<file path="src/rtl/uart_rx_if.sv">
// CPU-side receive handshake: FIFO-head presentation (irr/r_data) and pop request (ack).
interface uart_rx_if;
  logic       irr;
  logic [7:0] r_data;
  logic       ack;

  modport master (output irr, output r_data, input ack);
  modport slave  (input irr, input r_data, output ack);
endinterface

</file>
<file path="src/rtl/uart_rx.sv">
// 8N1 UART receiver feeding a small byte FIFO whose head is presented to the CPU.
module uart_rx #(
  parameter int CLK_PER_BIT = 868,
  parameter int FIFO_DEPTH  = 4
) (
  input  logic        clk,
  input  logic        reset,
  input  logic        rx,
  uart_rx_if.master   cpu,
  output logic        overrun,
  output logic        frame_err
);

  localparam int TW = $clog2(CLK_PER_BIT);
  localparam int AW = $clog2(FIFO_DEPTH);
  localparam logic [TW-1:0] TMR_FULL = TW'(CLK_PER_BIT - 1);
  localparam logic [TW-1:0] TMR_HALF = TW'(CLK_PER_BIT / 2 - 1);

  typedef enum logic [1:0] {IDLE, START, DATA, STOP} state_t;

  state_t        state, state_nxt;
  logic [TW-1:0] tmr, tmr_nxt;
  logic [2:0]    idx, idx_nxt;
  logic [7:0]    shreg, shreg_nxt;
  logic          push, ferr;
  logic          rx_p0, rx_s;

  logic [7:0]    mem [FIFO_DEPTH];
  logic [AW:0]   rd_ptr, wr_ptr;
  logic          ack_q;
  logic          empty, full, pop, wr_en, drop;

  // Stage p0 -> s: two-flop synchroniser, idle-high
  always_ff @(posedge clk) begin
    if (reset) begin
      rx_p0 <= 1'b1;
      rx_s  <= 1'b1;
    end else begin
      rx_p0 <= rx;
      rx_s  <= rx_p0;
    end
  end

  always_ff @(posedge clk) begin
    if (reset) begin
      state <= IDLE;
      tmr   <= '0;
      idx   <= '0;
      shreg <= '0;
    end else begin
      state <= state_nxt;
      tmr   <= tmr_nxt;
      idx   <= idx_nxt;
      shreg <= shreg_nxt;
    end
  end

  always_comb begin
    state_nxt = state;
    tmr_nxt   = tmr;
    idx_nxt   = idx;
    shreg_nxt = shreg;
    push      = 1'b0;
    ferr      = 1'b0;
    case (state)
      IDLE: begin
        if (!rx_s) begin
          state_nxt = START;
          tmr_nxt   = TMR_HALF;
        end
      end
      START: begin
        if (tmr == '0) begin
          // A line back high at mid-start-bit was a glitch, not a frame
          if (!rx_s) begin
            state_nxt = DATA;
            idx_nxt   = '0;
            tmr_nxt   = TMR_FULL;
          end else begin
            state_nxt = IDLE;
          end
        end else begin
          tmr_nxt = tmr - TW'(1);
        end
      end
      DATA: begin
        if (tmr == '0) begin
          shreg_nxt[idx] = rx_s;
          tmr_nxt        = TMR_FULL;
          if (idx == 3'd7) state_nxt = STOP;
          else             idx_nxt   = idx + 3'd1;
        end else begin
          tmr_nxt = tmr - TW'(1);
        end
      end
      STOP: begin
        if (tmr == '0) begin
          // Leaving mid-stop-bit is safe: the line is still high
          state_nxt = IDLE;
          if (rx_s) push = 1'b1;
          else      ferr = 1'b1;
        end else begin
          tmr_nxt = tmr - TW'(1);
        end
      end
      default: state_nxt = IDLE;
    endcase
  end

  assign empty = (rd_ptr == wr_ptr);
  assign full  = (rd_ptr[AW] != wr_ptr[AW]) && (rd_ptr[AW-1:0] == wr_ptr[AW-1:0]);
  // Pop is resolved first, so a full FIFO popping this cycle still accepts the push
  assign pop   = cpu.ack & ~ack_q & ~empty;
  assign wr_en = push & (~full | pop);
  assign drop  = push & full & ~pop;

  always_ff @(posedge clk) begin
    if (reset) begin
      rd_ptr    <= '0;
      wr_ptr    <= '0;
      ack_q     <= 1'b0;
      overrun   <= 1'b0;
      frame_err <= 1'b0;
    end else begin
      ack_q     <= cpu.ack;
      overrun   <= drop;
      frame_err <= ferr;
      if (pop)   rd_ptr <= rd_ptr + (AW+1)'(1);
      if (wr_en) wr_ptr <= wr_ptr + (AW+1)'(1);
    end
  end

  always_ff @(posedge clk) begin
    if (wr_en) mem[wr_ptr[AW-1:0]] <= shreg;
  end

  assign cpu.irr    = !empty;
  assign cpu.r_data = empty ? 8'h00 : mem[rd_ptr[AW-1:0]];

endmodule

</file>
<file path="src/flat_wrapper.sv">
// flat-port wrapper written by rule: the top's interface ports become plain ports
module uart_rx_flat 
#(
  parameter int CLK_PER_BIT = 868,
  parameter int FIFO_DEPTH  = 4
)
  (clk, reset, rx, overrun, frame_err, cpu_irr, cpu_r_data, cpu_ack);
  uart_rx_if cpu_i ();
  input  logic clk;
  input  logic reset;
  input  logic rx;
  output logic overrun;
  output logic frame_err;
  output wire logic [$bits(cpu_i.irr)-1:0] cpu_irr;
  output wire logic [$bits(cpu_i.r_data)-1:0] cpu_r_data;
  input wire logic [$bits(cpu_i.ack)-1:0] cpu_ack;
  assign cpu_irr = cpu_i.irr;
  assign cpu_r_data = cpu_i.r_data;
  assign cpu_i.ack = cpu_ack;
  uart_rx #(.CLK_PER_BIT(CLK_PER_BIT), .FIFO_DEPTH(FIFO_DEPTH)) u_core (.clk(clk), .reset(reset), .rx(rx), .cpu(cpu_i), .overrun(overrun), .frame_err(frame_err));
endmodule
</file>
<file path="config.mk">
export PLATFORM = ihp-sg13g2
export DESIGN_NAME = uart_rx_flat
export DESIGN_NICKNAME = d
export VERILOG_FILES = /design/src/rtl/uart_rx_if.sv /design/src/rtl/uart_rx.sv /design/src/flat_wrapper.sv
export SDC_FILE = /design/constraint.sdc
export NUM_CORES = 1
export LEC_CHECK = 0
export ABC_AREA = 0
export BUFFER_PORTS_ARGS = -buffer_cell sg13g2_buf_2
export CAP_MARGIN = 15
export CORE_MARGIN = 20
export CORE_UTILIZATION = 40
export CTS_BUF_LIST = sg13g2_buf_8
export DETAILED_ROUTE_END_ITERATION = 12
export PLACE_DENSITY = 0.64
export SYNTH_ARGS = -nofsm -noshare
export SYNTH_HDL_FRONTEND = slang
export SYNTH_SLANG_ARGS = --single-unit
</file>
<file path="constraint.sdc">
create_clock -name clk -period 2.2 [get_ports clk]
set_clock_uncertainty 0.15 [all_clocks]
set_input_delay 0.22 -clock clk [delete_from_list [all_inputs] [get_ports clk]]
set_output_delay 0.22 -clock clk [all_outputs]
set_load 0.02 [all_outputs]
</file>
==> flow_metrics.py, run 1 <==
metrics = {
    "outcome": {
        "outcome": "finished, violations left",
        "violations": "fanout limit",
    },
    "drt": {
        "detail-route-antenna-nets": 0,
        "routed_wirelength_um": 8870,
        "via_per_inst": 5.58,
        "detail_route.iter0.violations": 103,
        "drc_violations": 0,
        "dr.pass1.iters": 4,
        "wire_per_inst_um": 22.0,
        "detailroute.via_count": 2256,
    },
    "setup_path": {
        "arrival_ns": 1.77,
        "critPathMaxFanout": 8,
        "worst_path_required_ns": 2.16,
        "setup.worst_path.class": "reg2reg",
        "worstSetupEndpointType": "register",
        "critPathLaunchType": "register",
        "r2r.worst_path.cells": 6,
    },
    "synthesis": {
        "synth-compound-area-share_pct": 6.18,
        "netlist_instances": 294,
        "yosysTopAreaCell": "sg13g2_dfrbpq_1",
        "yosys.area_share.xor_xnor_pct": 2.13,
        "ys_seq_area_share_pct": 54.3,
        "synth_mux_area_share_pct": 17.4,
        "dominant_combinational_cell_family_by_area_after_synthesis": "multiplexers",
        "netlist-cell-type-count": 34,
        "synth.top_cells.by_area": "sg13g2_dfrbpq_1 (54%), sg13g2_mux2_1 (12%), sg13g2_mux4_1 (5.0%)",
        "postSynthAreaPerCell_um2": 20.9,
        "synth.ff_latch_count": 68,
        "synthesis.yosys.warnings": 1,
        "synth_top_area_share_pct": 54.3,
        "netlist_area_um2": 6130,
        "post_synth_and_or_nand_nor_area_fraction_pct": 15.8,
    },
    "timing": {
        "setup_slack_ns": 0.391,
        "fin_setup_tns_ns": 0,
        "timing.final.crit_share_pct": 82.2,
        "post-route-min-period_ns": 1.81,
        "relSlewSlack_pct": 83.3,
        "setup_viol_count_final": 0,
        "finalHoldViolCount": 0,
        "fmax_mhz": 553,
        "final-max-slew-violation-count": 0,
        "rsz0062_at_grt": "no",
        "fanout_violations": 1,
        "timing_worst_slew_pin_value_ns": 0.419,
    },
    "power_and_ir_drop": {
        "leakage_nw": 520,
        "peakVddDrop_mv": 6.94,
        "power.density_cell_area_nw_per_um2": 392,
    },
    "cts": {
        "clk_path_buf_depth": 2,
        "clockRootBuffer": "sg13g2_buf_8",
        "source_to_sink_clock_delay_at_the_later_pin_of_the_worst_skew_pair_ns": 0.23,
        "path_clk_slew_ns": 0.03,
        "tritoncts_clock_tree": "built",
        "tritoncts.num_buffers": 17,
        "cts.sink_count": 68,
        "htreeDepth": 4,
    },
    "floorplanning": {
        "floorplan.io_pins": 15,
        "number_of_tapcells": 0,
        "floorplan.initialDensity_pct": 41.1,
        "die_w_um": 164,
        "die_y_um": 164,
        "rows": 32,
        "die_area_um2": 26800,
        "core_area_um2": 14900,
    },
    "global_routing": {
        "grtUsageTotal_pct": 4.84,
        "grt_max_degree": 17,
        "grt_antenna_before_repair": 0,
        "gr_ovfl_total": 0,
        "grt_pass1_wl_um": 14500,
        "number_of_global_route_vias_before_repair": 2348,
    },
    "finish": {
        "finished_layout_cells": 404,
        "final_layout_size_suffix_gt1_share_pct": 9.41,
        "areaGrowthSynthToFinish_pct": 16.6,
        "leading_cell_types_in_the_layout_fill_and_taps_excluded": "sg13g2_dfrbpq_1 (68), sg13g2_tiehi (68), sg13g2_mux2_1 (42)",
        "num_antenna_cells": 0,
        "nNetsFinal": 398,
        "ff_latch_area_um2": 3330,
        "multi_input_area_um2": 2540,
        "fillers": 853,
    },
    "hold_path": {
        "worstHoldPathType": "in2reg",
        "hold-path-cell-count": 2,
    },
    "flow_run": {
        "maxCapViolations": 0,
    },
    "placed_design": {
        "place_ws_ns": 0.390,
        "dp.cells": 373,
        "dp.final_hpwl_um": 6500,
        "gp_routability_congestion": 0.460,
        "io_buffers": 14,
    },
}
[per-stage QoR]
step / hold WS (ns) / power [mW] / cell area [um^2] / utilization [%]
6_report: 0.0694 / 2.80 / 7150 / 47.9
5_1_grt: 0.0697 / 2.90 / 7150 / 47.9
4_1_cts: 0.0690 / 2.82 / 7150 / 47.9
3_5_place_dp: 0.122 / 1.88 / 6650 / 44.6
3_3_place_gp: 0.118 / 1.87 / 6650 / 44.6
2_1_floorplan: 0.116 / 1.86 / 6620 / -
[logic make-up (layout without fill, tap and decap cells)]
family | count (synthesis) | count (layout)
compound gates | 37 | 37
xor+xnor | 9 | 9
buf+inv | 25 | 68
flops | 68 | 68
mux | 50 | 50
other cells | 1 | 68
simple gates | 104 | 104
[layout make-up]
type	instances	area share [%]
flip-flops and latches	68	46.6
multi-input cells	200	35.6
tie cells	68	6.91
clock buffers	17	5.61
repair buffers	30	3.68
clock inverters	12	0.914
inverters	9	0.685
[synthesized netlist by cell type, drive strengths merged]
master       number
nor2b             5
or4               1
o21ai            15
and4              1
a21oi            12
a22oi             2
nand2b            6
nand2            14
or2               4
nand4             7
and3              1
mux4              8
xnor2             4
mux2             42
a21o              2
buf              15
or3               2
nand3b            3
nor4              5
nand3            11
tiehi             1
nor3              5
dfrbpq           68
nor2             20
dlygate4sd2       1
a221oi            6
inv               9
xor2              5
and2             19
[state kept, by name, indices dropped and copies added, names as in the netlist, named ones only]
| signal | flops |
|---|---|
| u_core.rx_p0 | 1 |
| u_core.rd_ptr | 3 |
| u_core.frame_err | 1 |
| u_core.shreg | 8 |
| u_core.mem | 32 |
| u_core.wr_ptr | 3 |
| u_core.idx | 3 |
| u_core.state | 2 |
| u_core.overrun | 1 |
| u_core.rx_s | 1 |
| u_core.tmr | 10 |
| u_core.ack_q | 1 |
[metal layers]
metal | routed length, um | global-route usage [%]
Metal4 | 109 | 0
Metal2 | 4860 | 12.3
Metal5 | 0 | 0
Metal3 | 3900 | 7.65
[power by group]
group          switching, mW  internal [mW]  total [mW]
Sequential            0.0135           1.70        1.71
Clock                  0.354          0.577       0.931
Combinational          0.103         0.0554       0.159
[path summary, 6_finish.rpt]
path,start,slack [ns],endpoint
max,u_core.tmr[0],0.39,u_core.mem[3][7]
min,reset,0.07,u_core.rx_p0
max reg2reg,u_core.tmr[0],0.39,u_core.mem[3][7]
min reg2reg,u_core.rx_p0,0.13,u_core.rx_s
[timing repair]
action                                 4_1_cts  5_1_grt
hold buffers                                 2        0
setup buffers                                0        0
endpoints found under the hold margin        2        0
resized for setup                            0        0
setup endpoints to repair                    0        0
[worst max-delay path, stage by stage (launching register included)]
cell and delay (ns):
sg13g2_dfrbpq_1 0.22, sg13g2_nor3_1 0.27, sg13g2_nand2_1 0.20, sg13g2_nor4_1 0.26, sg13g2_and2_1 0.16, sg13g2_buf_1 0.21
sg13g2_mux2_1 0.21
(Power assumes the default switching activity.)
==> run 2: changes to the inputs <==
--- a/config.mk
+++ b/config.mk
@@ -12,7 +12,7 @@
 export CORE_UTILIZATION = 40
 export CTS_BUF_LIST = sg13g2_buf_8
 export DETAILED_ROUTE_END_ITERATION = 12
-export PLACE_DENSITY = 0.64
+export PLACE_DENSITY = 0.67
 export SYNTH_ARGS = -nofsm -noshare
 export SYNTH_HDL_FRONTEND = slang
 export SYNTH_SLANG_ARGS = --single-unit
==> constraint.sdc (replaced) <==
create_clock -name clk -period 1.5 [get_ports clk]
set_clock_uncertainty 0.15 [all_clocks]
set_input_delay 0.15 -clock clk [delete_from_list [all_inputs] [get_ports clk]]
set_output_delay 0.15 -clock clk [all_outputs]
set_load 0.02 [all_outputs]
==> run 2 against run 1 <==
Against the previous run: the run still ends with fanout limit unresolved; die area is the same; non-clock buffer count grew 36; first-iteration DRC count grew 22%; combinational power grew 94%; via count grew 7.4%; fmax grew 23%; clock power grew 46%; setup slack lost 0.37 ns; global-route usage grew 0.21 points; register-to-register slack lost 0.37 ns; sequential share of layout area shrank 2.5 points; worst hold slack gained 0.066 ns; critical endpoint is now u_core.mem[1][5]; highest routed layer unchanged.
==> flow_metrics.py, run 2 (synthesis gave the netlist of run 1 again) <==
metrics = {
    "cts": {
        "path_clk_slew_ns": 0.03,
        "source_to_sink_clock_delay_at_the_later_pin_of_the_worst_skew_pair_ns": 0.22,
        "clk_path_buf_depth": 2,
        "tritoncts.num_buffers": 17,
        "htreeDepth": 4,
        "cts.sink_count": 68,
        "clockRootBuffer": "sg13g2_buf_8",
        "tritoncts_clock_tree": "built",
    },
    "hold_path": {
        "worstHoldPathType": "reg2reg",
    },
    "floorplanning": {
        "rows": 32,
        "number_of_tapcells": 0,
        "floorplan.initialDensity_pct": 41.1,
        "die_w_um": 164,
        "die_area_um2": 26800,
        "core_area_um2": 14900,
        "die_y_um": 164,
        "floorplan.io_pins": 15,
    },
    "global_routing": {
        "number_of_global_route_vias_before_repair": 2559,
        "grt_pass1_wl_um": 15200,
        "grtUsageTotal_pct": 5.05,
        "gr_ovfl_total": 0,
        "grt_max_degree": 17,
        "grt_antenna_before_repair": 0,
    },
    "drt": {
        "dr.pass1.iters": 4,
        "detail-route-antenna-nets": 0,
        "drc_violations": 0,
        "detail_route.iter0.violations": 126,
        "via_per_inst": 5.51,
        "detailroute.via_count": 2423,
        "routed_wirelength_um": 9290,
        "wire_per_inst_um": 21.1,
    },
    "finish": {
        "layout.cells.most_common": "sg13g2_tiehi",
        "largest_reg_flops": 32,
        "areaGrowthSynthToFinish_pct": 23.3,
        "leading_cell_types_in_the_layout_fill_and_taps_excluded": "sg13g2_tiehi (68), sg13g2_dfrbpq_1 (65), sg13g2_mux2_1 (42)",
        "nNetsFinal": 434,
        "num_antenna_cells": 0,
        "final_layout_size_suffix_gt1_share_pct": 13.4,
    },
    "timing": {
        "fmax_mhz": 678,
        "final-max-slew-violation-count": 0,
        "timing_worst_slew_pin_value_ns": 0.301,
        "relSlewSlack_pct": 88.0,
        "timing.final.crit_share_pct": 98.3,
        "setup_viol_count_final": 0,
        "final.hold.worst_slack_ns": 0.136,
        "rsz0062_at_grt": "yes",
        "post-route-min-period_ns": 1.47,
        "fanout_violations": 1,
        "finalHoldViolCount": 0,
    },
    "setup_path": {
        "critPathLaunchType": "register",
        "worst_path_required_ns": 1.45,
        "setup.worst_path.class": "reg2reg",
        "worstSetupEndpointType": "register",
        "arrival_ns": 1.43,
        "critPathMaxFanout": 8,
    },
    "placed_design": {
        "dp.final_hpwl_um": 6660,
        "io_buffers": 14,
        "gp_routability_congestion": 0.460,
    },
    "power_and_ir_drop": {
        "peakVddDrop_mv": 7.30,
        "leakage_nw": 502,
        "power.density_cell_area_nw_per_um2": 553,
        "finalPower_mw": 4.18,
    },
    "outcome": {
        "outcome": "finished, violations left",
        "violations": "fanout limit",
    },
    "flow_run": {
        "maxCapViolations": 0,
    },
}
run 2: changes by cell type in the layout (fill, tap and decap cells not counted), moves of 2 or more:
cell and delta:
sg13g2_nor3_1 -3, sg13g2_buf_1 +20, sg13g2_dfrbpq_2 +3, sg13g2_buf_2 +8
sg13g2_dfrbpq_1 -3, sg13g2_nor3_2 +3, sg13g2_dlygate4sd3_1 +2, sg13g2_buf_8 +5
run 2: cell type report:
| type | count | area, um^2 |
|---|---|---|
| fill | 824 | 7360 |
| sequential | 68 | 3340 |
| multi-input combinational | 200 | 2570 |
| timing repair buffer | 66 | 646 |
| tie | 68 | 494 |
| clock buffer | 17 | 401 |
| clock inverter | 12 | 65.3 |
| inverter | 9 | 49.0 |
run 2: final timing paths:
path | from | to | slack [ns] | cells past startpoint
hold reg to reg | u_core.rx_p0 | u_core.rx_s | 0.14 | 1
setup reg to reg | u_core.tmr[6] | u_core.mem[1][5] | 0.03 | 7
hold / removal | u_core.rx_p0 | u_core.rx_s | 0.14 | 1
setup / recovery | u_core.tmr[6] | u_core.mem[1][5] | 0.03 | 7
run 2: metal layers:
metal / up-vias / wire length, um / GRT usage [%]
Metal5: - / 0 / 0
Metal4: 0 / 187 / 0
Metal3: 36 / 3940 / 8.00
Metal2: 1060 / 5160 / 12.8
Metal1: 1327 / - / -
run 2: power by group:
part,internal [mW],switching (mW),total (mW)
combinational,0.128,0.180,0.309
sequential,2.49,0.0131,2.50
clock,0.847,0.517,1.36
run 2: through the flow:
step           TNS (ns)  utilization [%]  worst slack (ns)  std cells  area, um^2
6_report              0             50.7            0.0252        440        7560
3_3_place_gp          0             46.4            0.0475        399        6930
4_1_cts               0             50.2           0.00177        436        7490
2_1_floorplan         0                -           0.00347        361        6620
5_1_grt          -0.533             50.7           -0.0375        440        7560
3_5_place_dp          0             46.4            0.0187        399        6930
run 2: repair_timing:
action,in CTS,in global routing
resized for setup,0,11
gates cloned,0,0
setup buffers,4,4
endpoints found under the setup margin,9,60
hold buffers,4,0
endpoints found under the hold margin,3,0
pin swaps,1,6
run 2: critical path: stages, from the launching register on:
cell and delay (ns):
sg13g2_dfrbpq_2 0.18, sg13g2_or4_1 0.21, sg13g2_nand3b_1 0.17, sg13g2_buf_1 0.11
sg13g2_nor3_2 0.11, sg13g2_and3_1 0.16, sg13g2_buf_8 0.10, sg13g2_mux2_1 0.16
==> run 3: changes to the inputs <==
--- a/config.mk
+++ b/config.mk
@@ -12,7 +12,7 @@
 export CORE_UTILIZATION = 40
 export CTS_BUF_LIST = sg13g2_buf_8
 export DETAILED_ROUTE_END_ITERATION = 12
-export PLACE_DENSITY = 0.67
+export PLACE_DENSITY = 0.64
 export SYNTH_ARGS = -nofsm -noshare
 export SYNTH_HDL_FRONTEND = slang
 export SYNTH_SLANG_ARGS = --single-unit
==> constraint.sdc (replaced) <==
create_clock -name clk -period 1.4 [get_ports clk]
set_clock_uncertainty 0.15 [all_clocks]
set_input_delay 0.14 -clock clk [delete_from_list [all_inputs] [get_ports clk]]
set_output_delay 0.14 -clock clk [all_outputs]
set_load 0.02 [all_outputs]
==> run 3 against run 2 <==
Against the previous run: the run ends with fanout limit, setup timing unresolved; die area unchanged; first-iteration DRC count decreased by 24%; global-route usage is 0.17 points higher; worst hold slack worse by 0.010 ns; wire length rose by 3.5%; final cell count is 1.6% higher; fmax increased by 1.3%; final area is 2.0% higher; register-to-register slack got worse by 0.08 ns; core utilization is 1.0 points higher.
==> flow_metrics.py, run 3 (synthesis gave the netlist of run 1 again) <==
metrics = {
    "finish": {
        "largest_reg_flops": 32,
        "areaGrowthSynthToFinish_pct": 25.7,
        "leading_cell_types_in_the_layout_fill_and_taps_excluded": "sg13g2_dfrbpq_1 (68), sg13g2_tiehi (68), sg13g2_mux2_1 (42)",
        "final_layout_size_suffix_gt1_share_pct": 15.0,
        "nNetsFinal": 441,
        "fin_area_um2": 7710,
        "finished_layout_cells": 447,
        "num_antenna_cells": 0,
    },
    "setup_path": {
        "critical-path-top-delay-family": "simple AND/OR/NAND/NOR gates",
        "worstSetupEndpointType": "register",
        "timing.critical_path.slowest_cell_delay_ns": 0.23,
        "worst_path_required_ns": 1.36,
        "setup.worst_path.class": "reg2reg",
        "arrival_ns": 1.41,
        "standard_cell_with_the_maximum_stage_delay_on_the_critical_path": "sg13g2_or4_1",
        "critPathLaunchType": "register",
        "r2r_slack_ns": -0.06,
        "crit_chain": "or4_1, buf_4, nor4_2, buf_2, nand4_1, mux2_1, and2_1",
        "critPathMaxFanout": 8,
        "cp.buffers_inverters": 2,
    },
    "drt": {
        "drc_violations": 0,
        "routed_wirelength_um": 9610,
        "via_per_inst": 5.29,
        "wire_per_inst_um": 21.5,
        "detail-route-antenna-nets": 0,
        "detailroute.via_count": 2366,
        "dr.pass1.iters": 4,
        "detail_route.iter0.violations": 96,
    },
    "global_routing": {
        "gr_ovfl_total": 0,
        "grt_pass1_wl_um": 15800,
        "grtUsageTotal_pct": 5.23,
        "number_of_global_route_vias_before_repair": 2515,
        "grt_antenna_before_repair": 0,
        "grt_max_degree": 17,
    },
    "power_and_ir_drop": {
        "power.density_cell_area_nw_per_um2": 592,
        "leakage_nw": 488,
        "cellInternalPower_mw": 3.77,
        "sequential_group_share_of_total_power_pct": 58.8,
        "sw_frac_of_total_pct": 17.4,
        "peakVddDrop_mv": 10.8,
        "p_sw_uw": 794,
        "combPwrFrac_pct": 9.1,
        "finalPower_mw": 4.56,
        "pwr-share-clk_pct": 32.1,
    },
    "placed_design": {
        "io_buffers": 14,
        "dp.final_hpwl_um": 6890,
        "gp_routability_congestion": 0.460,
        "placed_cell_area_um2": 7000,
        "dp.cells": 406,
    },
    "timing": {
        "finalHoldViolCount": 0,
        "post-route-min-period_ns": 1.46,
        "timing.final.crit_share_pct": 104,
        "setup_viol_count_final": 21,
        "fmax_mhz": 687,
        "rsz0062_at_grt": "yes",
        "final-max-slew-violation-count": 0,
        "timing_worst_slew_pin_value_ns": 0.385,
        "relSlewSlack_pct": 84.7,
        "fanout_violations": 1,
        "setup_slack_ns": -0.0559,
    },
    "outcome": {
        "outcome": "finished, violations left",
        "violations": "fanout limit, setup timing",
    },
    "floorplanning": {
        "core_area_um2": 14900,
        "rows": 32,
        "floorplan.io_pins": 15,
        "number_of_tapcells": 0,
        "die_area_um2": 26800,
        "floorplan.initialDensity_pct": 41.1,
        "die_w_um": 164,
        "die_y_um": 164,
    },
    "cts": {
        "cts.sink_count": 68,
        "clockRootBuffer": "sg13g2_buf_8",
        "clk_path_buf_depth": 2,
        "tritoncts_clock_tree": "built",
        "path_clk_slew_ns": 0.03,
        "tritoncts.num_buffers": 17,
        "source_to_sink_clock_delay_at_the_later_pin_of_the_worst_skew_pair_ns": 0.22,
        "htreeDepth": 4,
    },
    "hold_path": {
        "worstHoldPathType": "in2reg",
    },
    "flow_run": {
        "maxCapViolations": 0,
    },
}
run 3: what timing repair did:
action,4_1_cts,5_1_grt
setup endpoints to repair,56,61
gates resized for setup,7,14
pin swaps,4,8
hold endpoints to repair,4,0
hold buffers,4,0
setup buffers,7,5
run 3: worst register-to-register path, stage by stage (launching register included):
cell and delay [ns]:
sg13g2_dfrbpq_1 0.18, sg13g2_or4_1 0.23, sg13g2_buf_4 0.09, sg13g2_nor4_2 0.15, sg13g2_buf_2 0.17, sg13g2_nand4_1 0.13
sg13g2_mux2_1 0.16, sg13g2_and2_1 0.08
run 3: metrics by stage:
step	hold slack, ns	TNS, ns	setup slack [ns]	util (%)
floorplan	0.0801	-0.413	-0.0413	-
global placement	0.119	-0.00850	-0.00510	46.9
detailed placement	0.120	-0.709	-0.0698	46.9
CTS	0.117	-0.876	-0.0662	51.1
global route	0.141	-3.55	-0.128	51.7
finish	0.126	-0.639	-0.0559	51.7
run 3: path summary, 6_finish.rpt:
path,from,end,depth (start not counted)
setup / recovery,u_core.tmr[6],u_core.shreg[1],7
hold / removal,cpu_ack,u_core.rd_ptr[2],5
setup reg to reg,u_core.tmr[6],u_core.shreg[1],7
hold reg to reg,u_core.rx_p0,u_core.rx_s,1
run 3: layer usage:
metal	global-route usage (%)	vias up	wire, um
Metal3	8.04	32	3980
Metal4	0	0	126
Metal1	-	1336	-
Metal2	13.5	998	5510
Metal5	0	-	0
run 3: power groups by stage:
| stage | clock network [mW] | logic (mW) | registers [mW] |
|---|---|---|---|
| 2_1_floorplan | 0 | 0.224 | 2.71 |
| 3_3_place_gp | 0 | 0.306 | 2.70 |
| 3_5_place_dp | 0 | 0.311 | 2.71 |
| 4_1_cts | 1.51 | 0.345 | 2.68 |
| 5_1_grt | 1.59 | 0.452 | 2.68 |
| 6_report | 1.47 | 0.416 | 2.68 |
run 3: cell type report:
type	count	area, um^2
fillers	854	7210
flip-flops and latches	68	3330
multi-input cells	200	2620
tie cells	68	494
repair buffers	73	751
clock inverters	12	65.3
clock buffers	17	401
inverters	9	49.0
